This run uses the IHP SG13G2 PDK with a modified .lib file. The gates' delay, capacitance and power values were changed, so the results differ from those of the original IHP SG13G2. The other PDK files (.lef, .gds, wire RC) are unchanged.

## config.mk

```make
export PLATFORM = ihp-sg13g2
export DESIGN_NAME = spmv_val_rd_arbiter
export DESIGN_NICKNAME = d
export VERILOG_FILES = /design/src/rtl/spmv_val_rd_arbiter.sv
export SDC_FILE = /design/constraint.sdc
export NUM_CORES = 1
export LEC_CHECK = 0
export ABC_AREA = 1
export BUFFER_PORTS_ARGS = -buffer_cell sg13g2_buf_2
export CAP_MARGIN = 10
export CORE_AREA = 22 22 529 532
export DETAILED_ROUTE_END_ITERATION = 16
export DIE_AREA = 0 0 551 554
export LIB_FILES = /design/modified/sg13g2_stdcell_typ_1p20V_25C.lib
export SLEW_MARGIN = 10
export SYNTH_ARGS = -nofsm -noshare
export SYNTH_HDL_FRONTEND = slang
export SYNTH_SLANG_ARGS = --single-unit
```

## constraint.sdc

```tcl
create_clock -name clk -period 2.8 [get_ports clk]
set_input_delay 0.14 -clock clk [delete_from_list [all_inputs] [get_ports clk]]
set_output_delay 0.14 -clock clk [all_outputs]
set_load 0.01 [all_outputs]
```

## src/rtl/spmv_val_rd_arbiter.sv

```systemverilog
// In-order N:1 AXI4 read arbiter for the SpMV Val channels: round-robin AR grant into a
// registered HBM AR slot, with an order FIFO that steers R bursts back to their issuing kernel.
module spmv_val_rd_arbiter #(
  parameter int unsigned CONF_NUM_KERNEL = 4,
  parameter int unsigned ADDR_W          = 48,
  parameter int unsigned DATA_W          = 256,
  parameter int unsigned MAX_OUTSTANDING = 8
) (
  input  logic                                clk,
  input  logic                                rstn,
  input  logic [CONF_NUM_KERNEL*ADDR_W-1:0]   s_axi_araddr,
  input  logic [CONF_NUM_KERNEL*8-1:0]        s_axi_arlen,
  input  logic [CONF_NUM_KERNEL*3-1:0]        s_axi_arsize,
  input  logic [CONF_NUM_KERNEL*2-1:0]        s_axi_arburst,
  input  logic [CONF_NUM_KERNEL-1:0]          s_axi_arvalid,
  output logic [CONF_NUM_KERNEL-1:0]          s_axi_arready,
  output logic [CONF_NUM_KERNEL*DATA_W-1:0]   s_axi_rdata,
  output logic [CONF_NUM_KERNEL*2-1:0]        s_axi_rresp,
  output logic [CONF_NUM_KERNEL-1:0]          s_axi_rlast,
  output logic [CONF_NUM_KERNEL-1:0]          s_axi_rvalid,
  input  logic [CONF_NUM_KERNEL-1:0]          s_axi_rready,
  output logic [ADDR_W-1:0]                   m_axi_araddr,
  output logic [7:0]                          m_axi_arlen,
  output logic [2:0]                          m_axi_arsize,
  output logic [1:0]                          m_axi_arburst,
  output logic                                m_axi_arvalid,
  input  logic                                m_axi_arready,
  input  logic [DATA_W-1:0]                   m_axi_rdata,
  input  logic [1:0]                          m_axi_rresp,
  input  logic                                m_axi_rlast,
  input  logic                                m_axi_rvalid,
  output logic                                m_axi_rready,
  output logic [$clog2(MAX_OUTSTANDING):0]    outstanding,
  output logic                                err_unexpected_r
);

  localparam int unsigned N  = CONF_NUM_KERNEL;
  localparam int unsigned KW = (N > 1) ? $clog2(N) : 1;
  localparam int unsigned PW = $clog2(MAX_OUTSTANDING);

  logic [KW-1:0]   fifo_q [MAX_OUTSTANDING];
  logic [PW-1:0]   wr_ptr_q, rd_ptr_q;
  logic [PW:0]     cnt_q;
  logic [KW-1:0]   last_grant_q;

  logic [KW-1:0]   start, grant_idx, head;
  logic            found, ar_free, grant, empty, full, pop, sel_rready;
  logic [ADDR_W-1:0] sel_addr;
  logic [7:0]      sel_len;
  logic [2:0]      sel_size;
  logic [1:0]      sel_burst;

  assign empty       = (cnt_q == '0);
  assign full        = (cnt_q == (PW+1)'(MAX_OUTSTANDING));
  assign head        = fifo_q[rd_ptr_q];
  assign outstanding = cnt_q;

  assign s_axi_rdata = {CONF_NUM_KERNEL{m_axi_rdata}};
  assign s_axi_rresp = {CONF_NUM_KERNEL{m_axi_rresp}};
  assign s_axi_rlast = {CONF_NUM_KERNEL{m_axi_rlast}};

  // Round-robin: first requester at or after start, then wrap around from kernel 0.
  always_comb begin
    start     = (last_grant_q == KW'(N-1)) ? '0 : last_grant_q + KW'(1);
    grant_idx = '0;
    found     = 1'b0;
    for (int k = 0; k < N; k++) begin
      if (!found && s_axi_arvalid[k] && (KW'(k) >= start)) begin
        grant_idx = KW'(k);
        found     = 1'b1;
      end
    end
    for (int k = 0; k < N; k++) begin
      if (!found && s_axi_arvalid[k]) begin
        grant_idx = KW'(k);
        found     = 1'b1;
      end
    end
  end

  always_comb begin
    sel_rready = 1'b0;
    sel_addr   = '0;
    sel_len    = '0;
    sel_size   = '0;
    sel_burst  = '0;
    for (int k = 0; k < N; k++) begin
      if (head == KW'(k)) sel_rready = s_axi_rready[k];
      if (grant_idx == KW'(k)) begin
        sel_addr  = s_axi_araddr[k*ADDR_W +: ADDR_W];
        sel_len   = s_axi_arlen[k*8 +: 8];
        sel_size  = s_axi_arsize[k*3 +: 3];
        sel_burst = s_axi_arburst[k*2 +: 2];
      end
    end
  end

  assign m_axi_rready = !empty && sel_rready;
  assign pop          = m_axi_rvalid && m_axi_rready && m_axi_rlast;
  assign ar_free      = !m_axi_arvalid || m_axi_arready;
  // rstn gating keeps arready low while reset is asserted even if requests are present.
  assign grant        = rstn && ar_free && (!full || pop) && found;

  always_comb begin
    s_axi_arready = '0;
    s_axi_rvalid  = '0;
    for (int k = 0; k < N; k++) begin
      s_axi_arready[k] = grant && (grant_idx == KW'(k));
      s_axi_rvalid[k]  = m_axi_rvalid && !empty && (head == KW'(k));
    end
  end

  always_ff @(posedge clk or negedge rstn) begin
    if (!rstn) begin
      m_axi_arvalid    <= 1'b0;
      m_axi_araddr     <= '0;
      m_axi_arlen      <= '0;
      m_axi_arsize     <= '0;
      m_axi_arburst    <= '0;
      last_grant_q     <= KW'(N-1);
      wr_ptr_q         <= '0;
      rd_ptr_q         <= '0;
      cnt_q            <= '0;
      err_unexpected_r <= 1'b0;
    end else begin
      if (grant) begin
        m_axi_arvalid <= 1'b1;
        m_axi_araddr  <= sel_addr;
        m_axi_arlen   <= sel_len;
        m_axi_arsize  <= sel_size;
        m_axi_arburst <= sel_burst;
        wr_ptr_q      <= wr_ptr_q + PW'(1);
        last_grant_q  <= grant_idx;
      end else if (m_axi_arready) begin
        m_axi_arvalid <= 1'b0;
      end
      if (pop) rd_ptr_q <= rd_ptr_q + PW'(1);
      if (grant && !pop) begin
        cnt_q <= cnt_q + (PW+1)'(1);
      end else if (!grant && pop) begin
        cnt_q <= cnt_q - (PW+1)'(1);
      end
      if (m_axi_rvalid && empty) err_unexpected_r <= 1'b1;
    end
  end

  // Order storage needs no reset: entries are only read once counted in.
  always_ff @(posedge clk) begin
    if (grant) fifo_q[wr_ptr_q] <= grant_idx;
  end

endmodule

```

## ihp-sg13g2_excerpts/config.mk

```make
# Excerpt of ihp-sg13g2/config.mk
# The design's config.mk overrides what is set with ?=.
export DONT_USE_CELLS += \
sg13g2_lgcp_1 \
sg13g2_sighold \
sg13g2_slgcp_1 \
sg13g2_dfrbp_2
export IO_PLACER_V ?= Metal2
export IO_PLACER_H ?= Metal3
export CORE_MARGIN ?= 17.5
export PLACE_DENSITY ?= 0.65
export MIN_ROUTING_LAYER    ?= Metal2
export MAX_ROUTING_LAYER    ?= Metal5
```

## ihp-sg13g2_excerpts/tech.lef

```lef
# Excerpt of ihp-sg13g2/lef/sg13g2_tech.lef
LAYER Metal1
  TYPE ROUTING ;
  DIRECTION HORIZONTAL ;
  PITCH 0.42 ;
  WIDTH 0.16 ;
END Metal1
LAYER Metal2
  TYPE ROUTING ;
  DIRECTION VERTICAL ;
  PITCH 0.48 ;
  WIDTH 0.20 ;
END Metal2
LAYER Metal3
  TYPE ROUTING ;
  DIRECTION HORIZONTAL ;
  PITCH 0.42 ;
  WIDTH 0.20 ;
END Metal3
LAYER Metal4
  TYPE ROUTING ;
  DIRECTION VERTICAL ;
  PITCH 0.48 ;
  WIDTH 0.20 ;
END Metal4
LAYER Metal5
  TYPE ROUTING ;
  DIRECTION HORIZONTAL ;
  PITCH 0.42 ;
  WIDTH 0.20 ;
END Metal5
# Excerpt of ihp-sg13g2/lef/sg13g2_stdcell.lef
SITE CoreSite
  CLASS CORE ;
  SIZE 0.48 BY 3.78 ;
END CoreSite
```

## ihp-sg13g2_excerpts/setRC.tcl

```tcl
# Excerpt of ihp-sg13g2/setRC.tcl
# kohm/um and pF/um, for estimates until the routed wires are extracted.
set_layer_rc -layer Metal2 -resistance 2.53519E-03 -capacitance 1.69121E-04
set_layer_rc -layer Metal3 -resistance 1.54329E-03 -capacitance 1.82832E-04
set_layer_rc -layer Metal4 -resistance 6.31424E-04 -capacitance 1.66454E-04
set_layer_rc -layer Metal5 -resistance 6.84051E-04 -capacitance 8.57431E-05
set_wire_rc -signal -resistance 2.07259E-03 -capacitance 1.73072E-04
set_wire_rc -clock -resistance 2.48603E-03 -capacitance 1.44812E-04
```

## ihp-sg13g2_excerpts/modified/cells.lib

```liberty
/* Modified .lib (not the original IHP SG13G2 values) */
/* Excerpt of the modified library that the flow read. It holds, for a selection of cell families,
   the type with the most total area after synthesis of run 1. Some cells of the worst setup path
   after synthesis of run 1 are included. Some of that path's arcs have their delay table, with only
   the index points near the path's slews and loads. Of an arc's conditions, only those that set its
   delay on the path are kept. Further tables are examples, with their first few index points only.
   Everything else is left out. */
/* /design/modified/sg13g2_stdcell_typ_1p20V_25C.lib (modified) */
library (sg13g2_stdcell_typ_1p20V_25C) {
  delay_model : table_lookup;
  capacitive_load_unit (1,pf);
  leakage_power_unit : "1pW";
  time_unit : "1ns";
  voltage_unit : "1V";
  input_threshold_pct_fall : 50;
  input_threshold_pct_rise : 50;
  nom_voltage : 1.2;
  output_threshold_pct_fall : 50;
  output_threshold_pct_rise : 50;
  slew_lower_threshold_pct_fall : 20;
  slew_lower_threshold_pct_rise : 20;
  slew_upper_threshold_pct_fall : 80;
  slew_upper_threshold_pct_rise : 80;
  power_lut_template (POWER_7x7ds1) {
    variable_1 : input_transition_time;
    variable_2 : total_output_net_capacitance;
  }
  lu_table_template (TIMING_DELAY_7x7ds1) {
    variable_1 : input_net_transition;
    variable_2 : total_output_net_capacitance;
  }
  power_lut_template (passive_POWER_7x1ds1) {
    variable_1 : input_transition_time;
  }
  cell (sg13g2_a22oi_1) {
    area : 10.8486;
    cell_leakage_power : 161.083;
    pin (Y) {
      direction : "output";
      function : "!((A1*A2)+(B1*B2))";
      max_capacitance : 0.3;
      timing () {
        related_pin : "A1";
        timing_sense : negative_unate;
        timing_type : combinational;
        cell_rise (TIMING_DELAY_7x7ds1) {
          index_1 ("0.0186, 0.0966, 0.174");
          index_2 ("0.001, 0.0234");
          values ( \
            "0.103825, 0.356256", \
            "0.157494, 0.420204", \
            "0.189409, 0.473432" \
          );
        }
      }
    }
    pin (A1) {
      direction : "input";
      capacitance : 0.00372433;
    }
    pin (A2) {
      direction : "input";
      capacitance : 0.00371483;
    }
    pin (B1) {
      direction : "input";
      capacitance : 0.00364544;
    }
    pin (B2) {
      direction : "input";
      capacitance : 0.00361847;
    }
  }
  cell (sg13g2_and2_1) {
    area : 9.072;
    cell_leakage_power : 127.977;
    pin (X) {
      direction : "output";
      function : "(A*B)";
      max_capacitance : 0.3;
      timing () {
        related_pin : "B";
        timing_sense : positive_unate;
        timing_type : combinational;
        cell_fall (TIMING_DELAY_7x7ds1) {
          index_1 ("0.0186, 0.0966");
          index_2 ("0.001, 0.0234, 0.039");
          values ( \
            "0.0731193, 0.140378, 0.182091", \
            "0.115865, 0.18447, 0.226355" \
          );
        }
      }
    }
    pin (A) {
      direction : "input";
      capacitance : 0.00358501;
    }
    pin (B) {
      direction : "input";
      capacitance : 0.00357593;
    }
  }
  cell (sg13g2_buf_1) {
    area : 7.2576;
    cell_leakage_power : 112.523;
    pin (X) {
      direction : "output";
      function : "A";
      max_capacitance : 0.3;
      internal_power () {
        related_pin : "A";
        rise_power (POWER_7x7ds1) {
          index_1 ("0.0186, 0.0966, 0.174");
          index_2 ("0.001, 0.0234, 0.039");
          values ( \
            "0.00365723, 0.00391963, 0.00391289", \
            "0.00348355, 0.00369863, 0.00374778", \
            "0.00350787, 0.00366564, 0.00367116" \
          );
        }
      }
    }
    pin (A) {
      direction : "input";
      capacitance : 0.00287451;
    }
  }
  cell (sg13g2_buf_2) {
    area : 9.072;
    pin (X) {
      direction : "output";
      function : "A";
      max_capacitance : 0.6;
      timing () {
        related_pin : "A";
        timing_sense : positive_unate;
        timing_type : combinational;
        cell_rise (TIMING_DELAY_7x7ds1) {
          index_1 ("0.0186, 0.0966, 0.174");
          index_2 ("0.001, 0.0468, 0.078, 0.1296");
          values ( \
            "0.0841024, 0.189303, 0.254951, 0.362877", \
            "0.140263, 0.247085, 0.31266, 0.420512", \
            "0.1766, 0.285643, 0.35132, 0.459305" \
          );
        }
      }
    }
    pin (A) {
      direction : "input";
      capacitance : 0.00332646;
    }
  }
  cell (sg13g2_dfrbpq_1) {
    area : 48.9888;
    cell_leakage_power : 321.625;
    pin (Q) {
      direction : "output";
      function : "IQ";
      max_capacitance : 0.3;
      timing () {
        related_pin : "CLK";
        timing_sense : non_unate;
        timing_type : rising_edge;
        cell_rise (TIMING_DELAY_7x7ds1) {
          index_1 ("0.0186, 0.0966, 0.174");
          index_2 ("0.001, 0.0234");
          values ( \
            "0.26573, 0.376645", \
            "0.329601, 0.441493", \
            "0.373238, 0.484925" \
          );
        }
      }
    }
    pin (CLK) {
      direction : "input";
      capacitance : 0.00288047;
      internal_power () {
        rise_power (passive_POWER_7x1ds1) {
          index_1 ("0.0186, 0.0966");
          values ( \
            "0.00905838, 0.00874161" \
          );
        }
      }
    }
    pin (D) {
      direction : "input";
      capacitance : 0.0014764;
    }
    pin (RESET_B) {
      direction : "input";
      capacitance : 0.00529013;
    }
    ff (IQ,IQN) {
      clear : "RESET_B'";
      clocked_on : "CLK";
      next_state : "D";
    }
  }
  cell (sg13g2_inv_1) {
    area : 5.4432;
    cell_leakage_power : 46.6224;
    pin (Y) {
      direction : "output";
      function : "!(A)";
      max_capacitance : 0.3;
      timing () {
        related_pin : "A";
        timing_sense : negative_unate;
        timing_type : combinational;
        cell_rise (TIMING_DELAY_7x7ds1) {
          index_1 ("0.0186, 0.0966, 0.174");
          index_2 ("0.001, 0.0234");
          values ( \
            "0.0370165, 0.152814", \
            "0.0717001, 0.229282", \
            "0.0890267, 0.289854" \
          );
        }
      }
    }
    pin (A) {
      direction : "input";
      capacitance : 0.00361299;
    }
  }
  cell (sg13g2_mux2_1) {
    area : 18.144;
    cell_leakage_power : 224.168;
    pin (X) {
      direction : "output";
      function : "(!S*A0)+(S*A1)";
      max_capacitance : 0.3;
      timing () {
        related_pin : "S";
        timing_sense : negative_unate;
        timing_type : combinational;
        when : "(A0 * !A1)";
        cell_fall (TIMING_DELAY_7x7ds1) {
          index_1 ("0.174, 0.3294");
          index_2 ("0.001, 0.0234");
          values ( \
            "0.278303, 0.37318", \
            "0.322246, 0.417259" \
          );
        }
      }
    }
    pin (A0) {
      direction : "input";
      capacitance : 0.00336447;
    }
    pin (A1) {
      direction : "input";
      capacitance : 0.00349038;
    }
    pin (S) {
      direction : "input";
      capacitance : 0.00611088;
    }
  }
  cell (sg13g2_nand2_1) {
    area : 7.2576;
    cell_leakage_power : 62.5591;
    pin (Y) {
      direction : "output";
      function : "!(A*B)";
      max_capacitance : 0.3;
      internal_power () {
        related_pin : "B";
        rise_power (POWER_7x7ds1) {
          index_1 ("0.0186, 0.0966");
          index_2 ("0.001, 0.0234");
          values ( \
            "0.00101662, 0.00109351", \
            "0.000937114, 0.00102257" \
          );
        }
      }
    }
    pin (A) {
      direction : "input";
      capacitance : 0.00352083;
    }
    pin (B) {
      direction : "input";
      capacitance : 0.00363331;
    }
  }
  cell (sg13g2_nand2_2) {
    area : 10.8864;
    pin (Y) {
      direction : "output";
      function : "!(A*B)";
      max_capacitance : 0.6;
      timing () {
        related_pin : "A";
        timing_sense : negative_unate;
        timing_type : combinational;
        cell_fall (TIMING_DELAY_7x7ds1) {
          index_1 ("0.0186, 0.0966");
          index_2 ("0.001, 0.0468, 0.078");
          values ( \
            "0.043304, 0.20044, 0.304177", \
            "0.0759162, 0.265021, 0.370018" \
          );
        }
      }
    }
    pin (A) {
      direction : "input";
      capacitance : 0.00682178;
    }
    pin (B) {
      direction : "input";
      capacitance : 0.00697002;
    }
  }
  cell (sg13g2_nor2_1) {
    area : 7.2576;
    cell_leakage_power : 62.1926;
    pin (Y) {
      direction : "output";
      function : "!(A+B)";
      max_capacitance : 0.3;
    }
    pin (A) {
      direction : "input";
      capacitance : 0.00343597;
    }
    pin (B) {
      direction : "input";
      capacitance : 0.00329854;
    }
  }
  cell (sg13g2_nor2b_1) {
    area : 9.072;
    pin (Y) {
      direction : "output";
      function : "!(A+!B_N)";
      max_capacitance : 0.3;
      timing () {
        related_pin : "A";
        timing_sense : negative_unate;
        timing_type : combinational;
        cell_fall (TIMING_DELAY_7x7ds1) {
          index_1 ("0.0186, 0.0966");
          index_2 ("0.001, 0.0234");
          values ( \
            "0.0321414, 0.108357", \
            "0.0633264, 0.176088" \
          );
        }
      }
    }
    pin (A) {
      direction : "input";
      capacitance : 0.00330353;
    }
    pin (B_N) {
      direction : "input";
      capacitance : 0.0025605;
    }
  }
  cell (sg13g2_o21ai_1) {
    area : 9.072;
    cell_leakage_power : 129.173;
    pin (Y) {
      direction : "output";
      function : "!((A1+A2)*B1)";
      max_capacitance : 0.3;
      timing () {
        related_pin : "A1";
        timing_sense : negative_unate;
        timing_type : combinational;
        cell_rise (TIMING_DELAY_7x7ds1) {
          index_1 ("0.0186, 0.0966");
          index_2 ("0.001, 0.0234");
          values ( \
            "0.122988, 0.411474", \
            "0.175441, 0.471099" \
          );
        }
      }
    }
    pin (A1) {
      direction : "input";
      capacitance : 0.00374242;
    }
    pin (A2) {
      direction : "input";
      capacitance : 0.00370807;
    }
    pin (B1) {
      direction : "input";
      capacitance : 0.00356269;
    }
  }
  cell (sg13g2_tiehi) {
    area : 7.2576;
    cell_leakage_power : 40.6463;
    pin (L_HI) {
      direction : "output";
      function : "1";
    }
  }
  cell (sg13g2_xnor2_1) {
    area : 14.5152;
    cell_leakage_power : 148.023;
    pin (Y) {
      direction : "output";
      function : "!(A^B)";
      max_capacitance : 0.3;
      timing () {
        related_pin : "A";
        timing_sense : non_unate;
        timing_type : combinational;
        cell_rise (TIMING_DELAY_7x7ds1) {
          index_1 ("0.0186, 0.0966, 0.174");
          index_2 ("0.001, 0.0234, 0.039");
          values ( \
            "0.0614676, 0.210649, 0.312272", \
            "0.0925897, 0.246999, 0.349033", \
            "0.111923, 0.278395, 0.381311" \
          );
        }
      }
    }
    pin (A) {
      direction : "input";
      capacitance : 0.00747698;
    }
    pin (B) {
      direction : "input";
      capacitance : 0.00676745;
    }
  }
}
```

Results with the modified .lib:
## Word-level counts from Yosys, hierarchy flattened

Memory sizes are Yosys's and may differ from the RTL's.
Cells that the tools add are included.

- Flip-flop bits (word level): 75
- RAM bits: 16
- Logic and storage cells: 116
- Memories kept: 1

Memory list:

| name | words | bits a word | read ports | clocked after Yosys merged registers in | wr ports | line | source |
|---|---|---|---|---|---|---|---|
| fifo_q | 8 | 2 | 1 | 0 | 1 | 41 | `logic [KW-1:0] fifo_q [MAX_OUTSTANDING];` |

- Add/sub/neg operators: 5
- $lt $le $gt $ge: 3
- Equal/unequal tests: 8
- Mux-type cells: 42
- Reduce and logical (&&, ||, !) cells: 47

Operator list:

| operator | number |
|---|---|
| 48-bit two-way mux | 4 |
| 8-bit two-way mux | 4 |
| 1-bit logical AND | 28 |
| 2-bit two-way mux | 11 |
| 1-bit two-way mux | 17 |
| 1-bit logical NOT | 12 |
| 3-bit two-way mux | 4 |
| 2-bit equality test (second input constant) | 5 |
| 4-bit two-way mux | 2 |
| 3-bit by 1-bit adder with 3-bit output (second input constant) | 2 |
| 4-bit by 1-bit adder with 4-bit output (second input constant) | 1 |
| 2-bit by 1-bit equality test with 1-bit output (second input constant) | 2 |
| 4-bit equality test (second input constant) | 1 |
| 1-bit by 2-bit greater-or-equal comparator with 1-bit output (first input constant) | 2 |
| 2-bit logical NOT | 2 |
| 4-bit logical NOT | 1 |
| 2-bit nonzero test | 2 |
| 4-bit by 1-bit subtractor with 4-bit output (second input constant) | 1 |
| 2-bit by 1-bit adder with 2-bit output (second input constant) | 1 |
| 2-bit greater-or-equal comparator (first input constant) | 1 |
| 1-bit logical OR | 2 |

## Depth between registers and ports, before layout

Gate-level depths: netlist of run 1.

- Word-level depth: 33
- Depth in mapped cells: 20

## Least setup slack after synthesis of run 1

No wires, ideal clock.

- Path type: flip-flop to flip-flop
- Start point: register rd_ptr_q[0]
- End point: register m_axi_araddr[24]
- Library setup time: 0.218 ns
- Arrival: 2.873 ns
- Data required time: 2.582 ns
- Slack: -0.291 ns
- Cell stages (with the launch flop): 19
- Path buffers: 4
- Clock period less this slack: 3.091 ns
- Cells stage by stage: dfrbpq_1 -> buf_16 -> nand2_2 -> nor2b_2 -> nor2b_2 -> nand2_1 -> nor2b_1 -> nor2_2 -> nand2_2 -> nor2b_2 -> nor2_1 -> and2_1 -> nor2b_2 -> nor2_2 -> nor2_2 -> buf_8 -> buf_2 -> buf_2 -> mux2_1

- Longest elaborated chain between the ends: 12
- Elaborated cells on any way between the ends: 15
- Those cells by class: eq/ne (3); mux (4); reduce/logical (7); memory (1)

RTL lines:

| what | line | source |
|---|---|---|
| start: declaration | 42 | `logic [PW-1:0] wr_ptr_q, rd_ptr_q;` |
| start signal: assignment | 137 | `if (pop) rd_ptr_q <= rd_ptr_q + PW'(1);` |
| memory 8 x 2 bit * | -- |  |
| 2-bit logical NOT | 88 | `if (head == KW'(k)) sel_rready = s_axi_rready[k];` |
| 1-bit two-way mux (3 in a row) | 88 |  |
| 1-bit two-way mux * | 88 |  |
| 1-bit logical AND * | 98 | `assign m_axi_rready = !empty && sel_rready;` |
| 1-bit logical AND * (2 in a row) | 99 | `assign pop = m_axi_rvalid && m_axi_rready && m_axi_rlast;` |
| 1-bit logical OR * | 102 | `assign grant = rstn && ar_free && (!full \|\| pop) && found;` |
| 1-bit logical AND * (2 in a row) | 102 |  |
| end signal: assignment | 128 | `m_axi_araddr <= sel_addr;` |
| end: declaration | 22 | `output logic [ADDR_W-1:0] m_axi_araddr,` |

Mark *: on every way between the ends. The rest lies on a longest branch, timed or not.
A chain may end at the register's enable or synchronous reset.

## Worst setup path in the final report of run 1

- Start point: register rd_ptr_q[1]
- End point: memory fifo_q[7][1] (netlist bit)

- Longest elaborated chain between the ends: 14
- Elaborated cells on any way between the ends: 17
- Those cells by class: eq/ne (3); mux (6); reduce/logical (7); memory (1)

RTL lines:

| what | line | source |
|---|---|---|
| memory 8 x 2 bit * | -- |  |
| 2-bit logical NOT | 88 |  |
| 1-bit two-way mux (3 in a row) | 88 |  |
| 1-bit two-way mux * | 88 |  |
| 1-bit logical AND * | 98 |  |
| 1-bit logical AND * (2 in a row) | 99 |  |
| 1-bit logical OR * | 102 |  |
| 1-bit logical AND * (2 in a row) | 102 |  |
| 1-bit two-way mux * | 149 | `if (grant) fifo_q[wr_ptr_q] <= grant_idx;` |
| 1-bit two-way mux (not written as such) * | 149 |  |
| end: declaration | 41 |  |

Marked as above.

## Use of the excerpt's cells after synthesis of run 1

Cells by type:

| library cell | number | area (µm²) |
|---|---|---|
| buf_1 | 1049 | 7613.2 |
| dfrbpq_1 | 91 | 4458.0 |
| nand2_1 | 201 | 1458.8 |
| mux2_1 | 62 | 1124.9 |
| a22oi_1 | 35 | 379.7 |
| nor2_1 | 32 | 232.2 |
| o21ai_1 | 15 | 136.1 |
| xnor2_1 | 9 | 130.6 |
| buf_2 | 12 | 108.9 |
| nor2b_1 | 12 | 108.9 |
| inv_1 | 15 | 81.6 |
| nand2_2 | 6 | 65.3 |
| and2_1 | 3 | 27.2 |
| tiehi | 1 | 7.3 |
| other types (18) | 140 | 1536.8 |
| total | 1683 | 17469.5 |

## Cell delays on the worst setup path before layout of run 1

No wires, ideal clock.

- Path type: flip-flop to flip-flop
- Clock arrival at the launching flip-flop: 0.0000 ns

Arc by arc:

| library cell | timing arc | transitions | input transition (ns) | output load (pF) | arc delay (ns) |
|---|---|---|---|---|---|
| dfrbpq_1 | CLK->Q | rise->rise | 0.0000 | 0.0220 | 0.3544 |
| buf_16 | A->X | rise->rise | 0.1663 | 0.0980 | 0.2034 |
| nand2_2 | A->Y | rise->fall | 0.0661 | 0.0094 | 0.0957 |
| nor2b_2 | A->Y | fall->rise | 0.0931 | 0.0066 | 0.1010 |
| nor2b_2 | A->Y | rise->fall | 0.0861 | 0.0070 | 0.0693 |
| nand2_1 | A->Y | fall->rise | 0.0459 | 0.0034 | 0.0588 |
| nor2b_1 | A->Y | rise->fall | 0.0769 | 0.0066 | 0.0814 |
| nor2_2 | A->Y | fall->rise | 0.0568 | 0.0213 | 0.1687 |
| nand2_2 | B->Y | rise->fall | 0.1597 | 0.0094 | 0.1432 |
| nor2b_2 | A->Y | fall->rise | 0.0868 | 0.0034 | 0.0830 |
| nor2_1 | B->Y | rise->fall | 0.0667 | 0.0070 | 0.0779 |
| and2_1 | B->X | fall->fall | 0.0823 | 0.0094 | 0.1338 |
| nor2b_2 | A->Y | fall->rise | 0.0489 | 0.0166 | 0.1278 |
| nor2_2 | B->Y | rise->fall | 0.1315 | 0.0062 | 0.0822 |
| nor2_2 | B->Y | fall->rise | 0.0555 | 0.0111 | 0.1092 |
| buf_8 | A->X | rise->rise | 0.1096 | 0.0458 | 0.1735 |
| buf_2 | A->X | rise->rise | 0.0595 | 0.0452 | 0.2158 |
| buf_2 | A->X | rise->rise | 0.1517 | 0.0617 | 0.3058 |
| mux2_1 | S->X | rise->fall | 0.2025 | 0.0015 | 0.2884 |

- Arrival: 2.8733 ns
- Data required time: 2.5820 ns
- Slack: -0.2913 ns

Results with the modified .lib:
==> reports/qor.csv, run 1 <==
stage;metric;value;unit
clock_network;root_buffer;buf_16;
clock_network;htreeDepth;4;
sta;fin_setup_tns;-38.89;ns
drt;routed_wl;165;mm
sta;rsz0062_at_grt;true;
sta;max_freq;295;MHz
drt;viasPerCell;7.31;
layout;layout_commonest_cell;buf_2;
layout;area_growth_syn_to_layout;-9.47;%
critical_path;worstSetupEndpointType;register;
global_route;grt_pass1_vias;8624;
critical_path;cp.required;2.98;ns
yosys;synthFlopType;dfrbpq_1;
clock_network;clk_pin_slew;0.05;ns
sta;period_needed;3.39;ns
global_route;antenna_found_initial;1;
clock_network;clock_latency;0.43;ns
die;die_w;551;um
sta;clock_skew;0.0484;ns
min_path;hold_class;input pin to register;
critical_path;crit_arrival;3.57;ns
drt;drc;0;
drt;dr.pass1.iters;4;
clock_network;cts_tree;built;
critical_path;crit_fanout;7;
layout;multi_input_area;5050;um2
clock_network;cts_buffer_depth;2;
place;numPortBuffers;336;
sta;hold_viol;0;
critical_path;cp-endpoint;fifo_q[7][1]$_DFFE_PP_;
die;tap_cells;0;
layout;register_area;4460;um2
critical_path;r2r-start;rd_ptr_q[1]$_DFFE_PN0P_;
layout;layout_common_cells;buf_2, nand2_1, buf_1, dfrbpq_1, mux2_1;
die;die_h;554;um
drt;vias;8528;
global_route;grt_remaining_overflow;0;
die;core;257000;um2
critical_path;critPathKind;register to register;
global_route;grt_max_degree;17;
critical_path;ff2ff_setup_slack;-0.59;ns
die;dieArea;305000;um2
layout;fin_util;6.16;%
sta;setup_viol;92;
critical_path;r2r_end;fifo_q[7][1]$_DFFE_PP_;
pwr;power_density;453;nW/um2
yosys;synth_area_per_cell;10.4;um2
flow_run;cap_violations;0;
clock_network;clock-sinks;91;
status;status;complete, but fails checks;
yosys;syn_area;17500;um2
place;hpwl;146;mm
status;violations;max-fanout violations, negative setup slack;
layout;drive_above_1_share;40.9;%
drt;ant_nets;0;
sta;maxSlewViolCount;0;
yosys;yosysSeqAreaShare;25.5;%
die;ios;1627;
drt;wl_metal3;81.7;mm
yosys;ys_ff_latch;91;
drt;wire_per_inst;141;um
yosys;synth.distinct_cells;32;
pwr;power.total;7160;uW
critical_path;cp-start-kind;register;
sta;drv_fanout;1;
pwr;cellLeakagePower;10.6;uW
layout;fill_cells;19700;
global_route;grt_pass1_wl;186;mm
pwr;irDropWorstVdd;8.20;mV
drt;metal2_length;65.0;mm
global_route;globalRouteTotalUtil;6.69;%
drt;drtIter0Drc;490;
sta;hold_slack;0.118;ns
sta;slew_headroom;80.7;%
sta;fin_crit_sh;121;%
die;start_util;6.80;%
clock_network;cts_made_buffers;17;
drt;wl_metal4;14.3;mm
layout;nets;1679;
yosys;yosysWarnings;1;
sta;worst_pin_slew;0.485;ns
place;gp_congestion;0.633;
sta;setup_slack;-0.586;ns
yosys;syn_inst;1683;
layout;diodes;0;
critical_path;crit_start;rd_ptr_q[1]$_DFFE_PN0P_;
die;std_cell_rows;134;
critical_path;reg2regPathDepth;19;
layer usage:
metal,track usage (%),vias to the layer above,share of wire (%)
Metal3,12.0,598,50
Metal2,11.9,4523,40
Metal1,-,3295,-
Metal5,0.514,-,2.1
Metal4,2.46,112,8.7
worst min path at each step:
stage                                   end  slack, ns  depth (start not counted)             start
6_report       err_unexpected_r$_DFFE_PN0P_       0.12                          2      m_axi_rvalid
5_1_grt        m_axi_araddr[46]$_DFFE_PN0P_       0.01                          4  s_axi_araddr[46]
4_1_cts           m_axi_arvalid$_DFFE_PN0P_      0.007                          3     m_axi_arready
3_5_place_dp                s_axi_rdata[19]       0.28                          0   m_axi_rdata[19]
3_3_place_gp                s_axi_rdata[19]       0.28                          0   m_axi_rdata[19]
2_1_floorplan  err_unexpected_r$_DFFE_PN0P_       0.30                          0              rstn
state kept, by name, indices dropped and copies added (netlist names):
name and cells:
m_axi_arsize 3, rd_ptr_q 3, wr_ptr_q 3, m_axi_arburst 2
fifo_q 16, last_grant_q 2, err_unexpected_r 1, m_axi_araddr 48
outstanding 4, m_axi_arlen 8, m_axi_arvalid 1
through the flow:
step                      std cells  setup WS [ns]  area, um2
after floorplan                1698         -0.137      17700
after CTS                      1154         -0.559      15400
after global placement         1117         -0.435      14300
after detailed placement       1117         -0.556      14300
final                          1167         -0.586      15800
after global routing           1167         -0.879      15800
cells by family (layout without fill, tap and decap cells):
| family | count (synthesis) | after routing | share of synthesized area, % |
|---|---|---|---|
| compound gates | 59 | 59 | 3.44 |
| xor+xnor | 10 | 10 | 0.831 |
| buf+inv | 1090 | 559 | 46.2 |
| flops | 91 | 91 | 25.5 |
| mux | 62 | 62 | 6.44 |
| other cells | 1 | 16 | 0.0415 |
| simple gates | 370 | 370 | 17.5 |
worst max-delay path, cell delays in order (launching register included):
cell and delay [ns]:
dfrbpq_2 0.39, buf_2 0.18, nand3_1 0.09, nand2_1 0.16, nor2b_2 0.12, nand2_2 0.14, nand2_2 0.17, nand2_2 0.15
nor2b_2 0.12, nor2_2 0.09, and2_1 0.12, nor2b_2 0.10, nor2_2 0.08, nor2_2 0.14, buf_8 0.19, buf_2 0.19
nand3_1 0.22, nor2_2 0.24, nor2_1 0.11, a21oi_1 0.14
repair_timing:
action | in CTS | in global routing
pin swaps | 12 | 14
hold buffers | 0 | 1
gates cloned | 0 | 0
gates resized for setup | 34 | 45
setup endpoints to repair | 91 | 94
setup buffers | 19 | 12
hold endpoints to repair | 0 | 1
power breakdown:
part	internal [uW]	switching (uW)
clock network	582	533
registers	2180	293
logic	1360	2200
total	4120	3030
synthesized netlist by cell type, types with 6 or more instances:
cell type | instances | area share (%)
nand3_1 | 54 | 2.8
xnor2_1 | 9 | 0.75
inv_1 | 15 | 0.47
nand2_1 | 201 | 8.4
o21ai_1 | 15 | 0.78
buf_1 | 1049 | 44
buf_4 | 7 | 0.58
nand2b_1 | 10 | 0.52
nor2b_1 | 12 | 0.62
a22oi_1 | 35 | 2.2
nand2_2 | 6 | 0.37
buf_2 | 12 | 0.62
nor2_2 | 10 | 0.62
a21oi_1 | 8 | 0.42
nand4_1 | 29 | 1.8
dfrbpq_1 | 91 | 26
nor2b_2 | 6 | 0.44
mux2_1 | 62 | 6.4
nor2_1 | 32 | 1.3
layout make-up:
cell class	count	area share, %
Multi-Input combinational cell	501	32.0
Timing Repair Buffer	518	32.9
Sequential cell	91	28.2
Inverter	19	1.06
Tie cell	16	0.734
Clock buffer	22	5.10
Power figures use the tool's default switching activity.
==> run 2, diff against run 1 <==
--- a/config.mk
+++ b/config.mk
@@ -8,10 +8,13 @@
 export ABC_AREA = 1
 export BUFFER_PORTS_ARGS = -buffer_cell sg13g2_buf_2
 export CAP_MARGIN = 10
-export CORE_AREA = 22 22 529 532
+export CELL_PAD_IN_SITES_DETAIL_PLACEMENT = 0
+export CELL_PAD_IN_SITES_GLOBAL_PLACEMENT = 1
+export CORE_AREA = 22 22 538 541
 export DETAILED_ROUTE_END_ITERATION = 16
-export DIE_AREA = 0 0 551 554
+export DIE_AREA = 0 0 560 563
 export LIB_FILES = /design/modified/sg13g2_stdcell_typ_1p20V_25C.lib
+export PLACE_DENSITY_LB_ADDON = 0.1
 export SLEW_MARGIN = 10
 export SYNTH_ARGS = -nofsm -noshare
 export SYNTH_HDL_FRONTEND = slang
Results with the modified .lib:
==> run 2 against run 1 <==
The flow still finishes with violations (max-fanout violations, negative setup slack). First-iteration DRC count is 21% lower. Global-route usage is 2.3 points lower. Hold slack better by 0.034 ns. Final area is 7.7% higher. Register-to-register slack worse by 0.08 ns. Sequential cell count stayed put. Sequential share of layout area is 2.0 points lower.
==> reports/qor.csv, run 2 (synthesized netlist as in run 1, its figures left out) <==
stage;metric;value;unit;change
status;status;complete, but fails checks;;
status;violations;max-fanout violations, negative setup slack;;
layout;stdcell_area;17000;um2;+7.7%
layout;largestRegisters;m_axi_araddr: 48 flops, fifo_q: 16 flops, m_axi_arlen: 8 flops;;
clock_network;clock-sinks;91;;unchanged
layout;nets;1724;;+2.7%
place;numPortBuffers;336;;unchanged
global_route;grt_remaining_overflow;0;;unchanged
layout;fin_util;6.38;%;+0.22 points
drt;wire_per_inst;90.2;um;-36%
critical_path;crit_arrival;3.61;ns;+0.04 ns
place;gp_congestion;0.595;;-6.1%
place;hpwl;98.6;mm;-32%
global_route;grt_pass1_wl;131;mm;-29%
die;dieArea;315000;um2;+3.3%
pwr;power.total;7750;uW;+8.3%
layout;area_growth_syn_to_layout;-2.54;%;
die;ios;1627;;unchanged
drt;routed_wl;110;mm;-33%
layout;top_register;m_axi_araddr;;
sta;setup_slack;-0.669;ns;-0.0834 ns
clock_network;cts_tree;built;;
critical_path;ff2ff_setup_slack;-0.67;ns;-0.08 ns
clock_network;root_buffer;buf_16;;
layout;layout_commonest_cell;buf_2;;
die;die_h;563;um;+1.6%
clock_network;cts_made_buffers;17;;unchanged
die;std_cell_rows;137;;+2.2%
sta;setup_viol;91;;-1.1%
drt;wl_metal4;7.16;mm;-50%
clock_network;htreeDepth;4;;unchanged
clock_network;clk_pin_slew;0.05;ns;about the same
sta;drv_fanout;1;;unchanged
sta;maxSlewViolCount;0;;unchanged
pwr;power_density;455;nW/um2;+0.59%
layout;largest_reg_flops;48;;unchanged
drt;wl_metal3;50.0;mm;-39%
clock_network;clock_latency;0.45;ns;+0.02 ns
die;core;267000;um2;+4.0%
critical_path;cpMostUsedCell;nor2_2;;
drt;metal2_length;48.9;mm;-25%
global_route;globalRouteTotalUtil;4.37;%;-2.3 points
layout;diodes;0;;unchanged
sta;rsz0062_at_grt;true;;
place;place_area;14500;um2;+1.6%
sta;hold_viol;0;;unchanged
sta;slew_headroom;78.7;%;-1.9 points
layout;fill_cells;20600;;+4.7%
global_route;antenna_found_initial;1;;unchanged
die;start_util;6.54;%;-0.26 points
die;tap_cells;0;;unchanged
critical_path;cp-start-kind;register;;
pwr;cellLeakagePower;11.0;uW;+3.7%
sta;worst_pin_slew;0.533;ns;+0.0480 ns
sta;clock_skew;0.0611;ns;+0.0127 ns
drt;dr.pass1.iters;4;;unchanged
critical_path;cpPeakStageDelay;0.46;ns;+0.07 ns
layout;drive_above_1_share;42.8;%;+1.9 points
drt;viasPerCell;6.51;;-11%
drt;drtIter0Drc;385;;-21%
die;die_w;560;um;+1.6%
critical_path;crit_fanout;8;;+1
drt;drc;0;;unchanged
flow_run;cap_violations;0;;unchanged
drt;ant_nets;0;;unchanged
layout;layout_common_cells;buf_2, nand2_1, buf_1, dfrbpq_1, mux2_1;;
pwr;irDropWorstVdd;2.65;mV;-68%
critical_path;cp.required;2.94;ns;-0.04 ns
critical_path;cp_slowest_cell;dfrbpq_2;;
min_path;hold_class;input pin to register;;
sta;fin_crit_sh;124;%;+3.0 points
critical_path;critPathKind;register to register;;
critical_path;path_cells;buf_2 -> nand3_1 -> nand2_1 -> nor2b_2 -> nor2_2 -> nand2_2 -> nor2b_2 -> nor2_2 -> and2_2 -> nor2b_2 -> nor2_2 -> nor2_2 -> buf_8 -> inv_8 -> nor2_2 -> buf_2 -> nand3_1 -> buf_2 -> o21ai_1;;
clock_network;cts_buffer_depth;2;;unchanged
global_route;grt_pass1_vias;8857;;+2.7%
critical_path;worstSetupEndpointType;register;;
drt;vias;7950;;-6.8%
global_route;grt_max_degree;17;;unchanged
sta;max_freq;288;MHz;-2.4%
sta;period_needed;3.47;ns;+0.0834 ns
## run 2: cell count changes in the layout (fill, tap and decap cells not counted), sizes merged
cell / previous run / this run
dlygate4sd3: 1 / 29
buf: 539 / 566
## run 2: worst paths after layout
check	start	end	cells after the start
max reg2reg	rd_ptr_q[1]$_DFFE_PN0P_	fifo_q[2][0]$_DFFE_PP_	19
min	m_axi_arready	m_axi_arvalid$_DFFE_PN0P_	4
min reg2reg	m_axi_arlen[4]$_DFFE_PN0P_	m_axi_arlen[4]$_DFFE_PN0P_	1
min in group asynchronous	rstn	outstanding[3]$_DFFE_PN0P_	2
max in group asynchronous	rstn	m_axi_arburst[1]$_DFFE_PN0P_	6
max	rd_ptr_q[1]$_DFFE_PN0P_	fifo_q[2][0]$_DFFE_PP_	19
## run 2: through the flow
stage	instances	setup WS (ns)	setup TNS, ns	hold WS (ns)
global route	1222	-1.11	-69.61	0.00531
finish	1222	-0.669	-39.60	0.151
global placement	1128	-0.874	-56.71	0.280
floorplan	1698	-0.137	-6.25	0.305
detailed placement	1128	-0.862	-54.34	0.280
CTS	1188	-0.794	-52.33	0.00848
## run 2: worst max-delay path: cells and delay by family, from the launching register on
| kind | cells | cell delay [ns] |
|---|---|---|
| AND/OR/NAND/NOR | 13 | 1.62 |
| buffers and inverters | 5 | 0.87 |
| flip-flops | 1 | 0.46 |
| AO/OA/AOI/OAI | 1 | 0.20 |
## run 2: power breakdown
part / switching (uW) / internal (uW)
clock: 577 / 608
combinational: 2500 / 1570
sequential: 309 / 2180
total: 3380 / 4360
## run 2: per-layer routing
layer   global-route usage [%]  vias to the layer above  share of wire, %
Metal1                       -                     3394                 -
Metal2                    8.58                     4061                44
Metal3                    7.25                      388                45
Metal4                    1.22                      107               6.5
Metal5                   0.572                        -               3.7
## run 2: what timing repair did
action,4_1_cts,5_1_grt
setup endpoints to repair,94,99
hold buffers,0,29
resized for setup,96,26
pin swaps,31,16
hold endpoints to repair,0,14
setup buffers,31,12
## run 2: cell type report
type	count	area, um2	area share (%)
Sequential cell	91	4460	26.2
Timing Repair Buffer	563	6270	36.8
Tie cell	16	116	0.682
Multi-Input combinational cell	501	5130	30.1
Clock buffer	32	880	5.17
Inverter	19	167	0.980
==> run 3, diff against run 2 <==
--- a/config.mk
+++ b/config.mk
@@ -6,13 +6,14 @@
 export NUM_CORES = 1
 export LEC_CHECK = 0
 export ABC_AREA = 1
-export BUFFER_PORTS_ARGS = -buffer_cell sg13g2_buf_2
+export ABC_CLOCK_PERIOD_IN_PS = 2800
 export CAP_MARGIN = 10
 export CELL_PAD_IN_SITES_DETAIL_PLACEMENT = 0
 export CELL_PAD_IN_SITES_GLOBAL_PLACEMENT = 1
-export CORE_AREA = 22 22 538 541
+export CORE_AREA = 22 22 529 532
 export DETAILED_ROUTE_END_ITERATION = 16
-export DIE_AREA = 0 0 560 563
+export DIE_AREA = 0 0 551 554
+export DONT_BUFFER_PORTS = 1
 export LIB_FILES = /design/modified/sg13g2_stdcell_typ_1p20V_25C.lib
 export PLACE_DENSITY_LB_ADDON = 0.1
 export SLEW_MARGIN = 10
Results with the modified .lib:
==> run 3 against run 2 <==
Clock power about the same. Highest routed layer unchanged. Sequential share of layout area increased by 5.4 points. Critical endpoint is now fifo_q[3][0]$_DFFE_PP_. The run ends with negative hold slack, max-fanout violations, negative setup slack unresolved. Largest cell class is now multi-input combinational cells. Register-to-register slack got worse by 0.11 ns. Critical path type unchanged.
==> reports/qor.csv, run 3 (synthesized netlist as in run 1, its figures left out) <==
stage;metric;value;unit;change
status;status;complete, but fails checks;;
status;violations;negative hold slack, max-fanout violations, negative setup slack;;
global_route;grt_pass1_wl;109;mm;-17%
place;numPortBuffers;0;;-100%
layout;fill_cells;19800;;-3.9%
sta;max_freq;279;MHz;-3.1%
place;place_ws;-1.07;ns;-0.212 ns
clock_network;root_buffer;buf_16;;
sta;worst_pin_slew;0.693;ns;+0.160 ns
sta;setup_viol;91;;unchanged
layout;largest_reg_flops;48;;unchanged
critical_path;cp.required;2.94;ns;about the same
layout;drive_above_1_share;18.4;%;-24 points
flow_run;cap_violations;0;;unchanged
sta;clock_skew;0.0429;ns;-0.0182 ns
drt;dr.pass1.iters;4;;unchanged
critical_path;cp_num_buf_inv;7;;+2
layout;diodes;0;;unchanged
sta;period_needed;3.58;ns;+0.112 ns
global_route;grt_max_degree;51;;+34
pwr;power_density;501;nW/um2;+10%
layout;top_register;m_axi_araddr;;
sta;rsz0062_at_grt;true;;
drt;drtIter0Drc;272;;-29%
critical_path;worstSetupEndpointType;register;;
clock_network;cts_made_buffers;17;;unchanged
clock_network;cts_tree;built;;
critical_path;cp_slowest_cell;dfrbpq_2;;
drt;ant_nets;0;;unchanged
layout;layout_commonest_cell;nand2_1;;
critical_path;r2r-start;rd_ptr_q[0]$_DFFE_PN0P_;;
critical_path;ff2ff_setup_slack;-0.78;ns;-0.11 ns
layout;stdcell_area;14100;um2;-17%
place;hpwl;78.1;mm;-21%
sta;hold_slack;-0.0428;ns;-0.194 ns
clock_network;clock-sinks;91;;unchanged
die;tap_cells;0;;unchanged
pwr;irDropWorstVdd;5.12;mV;+93%
sta;setup_slack;-0.782;ns;-0.112 ns
layout;final_cells;906;;-26%
sta;maxSlewViolCount;0;;unchanged
drt;drc;0;;unchanged
die;std_cell_rows;134;;-2.2%
drt;vias;6705;;-16%
critical_path;cpPeakStageDelay;0.38;ns;-0.08 ns
layout;nets;1408;;-18%
critical_path;critPathKind;register to register;;
critical_path;path_cells;buf_16 -> buf_1 -> nand3_1 -> nand2_1 -> nor2b_1 -> nand2_2 -> nand2_2 -> buf_1 -> nor3_2 -> nor2_2 -> and2_1 -> nor2b_2 -> nor2_2 -> nor2_2 -> buf_8 -> inv_8 -> nor2_2 -> buf_2 -> nand3_1 -> buf_4 -> o21ai_1;;
clock_network;clk_pin_slew;0.05;ns;about the same
critical_path;cp-start-kind;register;;
global_route;antenna_found_initial;4;;+3
critical_path;crit_fanout;8;;unchanged
critical_path;reg2regPathDepth;21;;+2
critical_path;crit_arrival;3.72;ns;+0.11 ns
clock_network;clock_latency;0.45;ns;about the same
global_route;grt_pass1_vias;7196;;-19%
die;die_w;551;um;-1.6%
critical_path;path_depth;21;;+2
drt;viasPerCell;7.40;;+14%
global_route;grt_remaining_overflow;0;;unchanged
critical_path;cpMostUsedCell;nor2_2;;
global_route;globalRouteTotalUtil;3.74;%;-0.62 points
place;gp_congestion;0.589;;-1.0%
sta;fin_crit_sh;128;%;+4.0 points
min_path;hold_class;input pin to async pin;;
place;place_area;11400;um2;-21%
die;start_util;6.80;%;+0.26 points
layout;largestRegisters;m_axi_araddr: 48 flops, fifo_q: 16 flops, m_axi_arlen: 8 flops;;
pwr;cellLeakagePower;10.7;uW;-3.2%
die;ios;1627;;unchanged
drt;routed_wl;91.6;mm;-17%
clock_network;cts_buffer_depth;2;;unchanged
die;core;257000;um2;-3.8%
place;place_inst;782;;-31%
clock_network;htreeDepth;4;;unchanged
drt;wire_per_inst;101;um;+12%
sta;hold_viol;36;;+36
die;die_h;554;um;-1.6%
sta;drv_fanout;2;;+1
layout;layout_common_cells;nand2_1, buf_1, dfrbpq_1, mux2_1, dlygate4sd3_1;;
critical_path;r2r_end;fifo_q[3][0]$_DFFE_PP_;;
layout;area_growth_syn_to_layout;-19.2;%;
critical_path;crit_family;simple AND/OR/NAND/NOR gates;;
sta;slew_headroom;72.3;%;-6.4 points
die;dieArea;305000;um2;-3.2%
-- run 3: final cells by class --
cell class              count  area (um2)  area share, %
flip-flops and latches     91        4460           31.6
repair buffers            247        3420           24.3
inverters                  19         154           1.09
tie cells                  16         116          0.823
multi-input cells         501        5080           36.0
clock buffers              32         880           6.23
-- run 3: repair_timing --
item / in CTS / in global routing
hold endpoints to repair: 33 / 31
hold buffers: 10 / 52
pin swaps: 30 / 19
resized for setup: 48 / 35
endpoints found under the setup margin: 94 / 98
setup buffers: 47 / 26
-- run 3: stage by stage --
step | hold WS [ns] | power (uW) | util (%) | TNS [ns]
2_1_floorplan | 0.305 | 4540 | - | -6.25
3_3_place_gp | 0.280 | 5900 | 4.46 | -72.36
3_5_place_dp | 0.280 | 5800 | 4.46 | -66.76
4_1_cts | 0.000383 | 7400 | 5.11 | -66.96
5_1_grt | 0.00172 | 7850 | 5.50 | -88.58
6_report | -0.0428 | 7070 | 5.50 | -52.87
-- run 3: worst register-to-register path, delay by kind of cell (launching register included) --
family	cells	stage delay (ns)
AO/OA/AOI/OAI	1	0.17
buffers and inverters	7	1.18
flip-flops	1	0.38
AND/OR/NAND/NOR	13	1.59
-- run 3: worst max path at each step --
stage                                start                      endpoint
2_1_floorplan      rd_ptr_q[0]$_DFFE_PN0P_        fifo_q[1][1]$_DFFE_PP_
6_report           rd_ptr_q[0]$_DFFE_PN0P_        fifo_q[3][0]$_DFFE_PP_
3_5_place_dp   last_grant_q[0]$_DFFE_PN1P_  m_axi_araddr[40]$_DFFE_PN0P_
4_1_cts            rd_ptr_q[0]$_DFFE_PN0P_        fifo_q[0][0]$_DFFE_PP_
5_1_grt            rd_ptr_q[0]$_DFFE_PN0P_        fifo_q[0][0]$_DFFE_PP_
3_3_place_gp   last_grant_q[0]$_DFFE_PN1P_  m_axi_araddr[37]$_DFFE_PN0P_
-- run 3: routing by layer --
metal | global-route usage [%] | vias to the layer above | routed length [um]
Metal1 | - | 2766 | -
Metal2 | 7.29 | 3457 | 40100
Metal3 | 5.94 | 451 | 40100
Metal4 | 1.75 | 31 | 9310
Metal5 | 0.266 | - | 2190
-- run 3: report_power, final --
group,total (uW),switching (uW),internal [uW]
clock network,1210,593,608
registers,2720,539,2180
logic,3140,1950,1190
total,7070,3080,3980
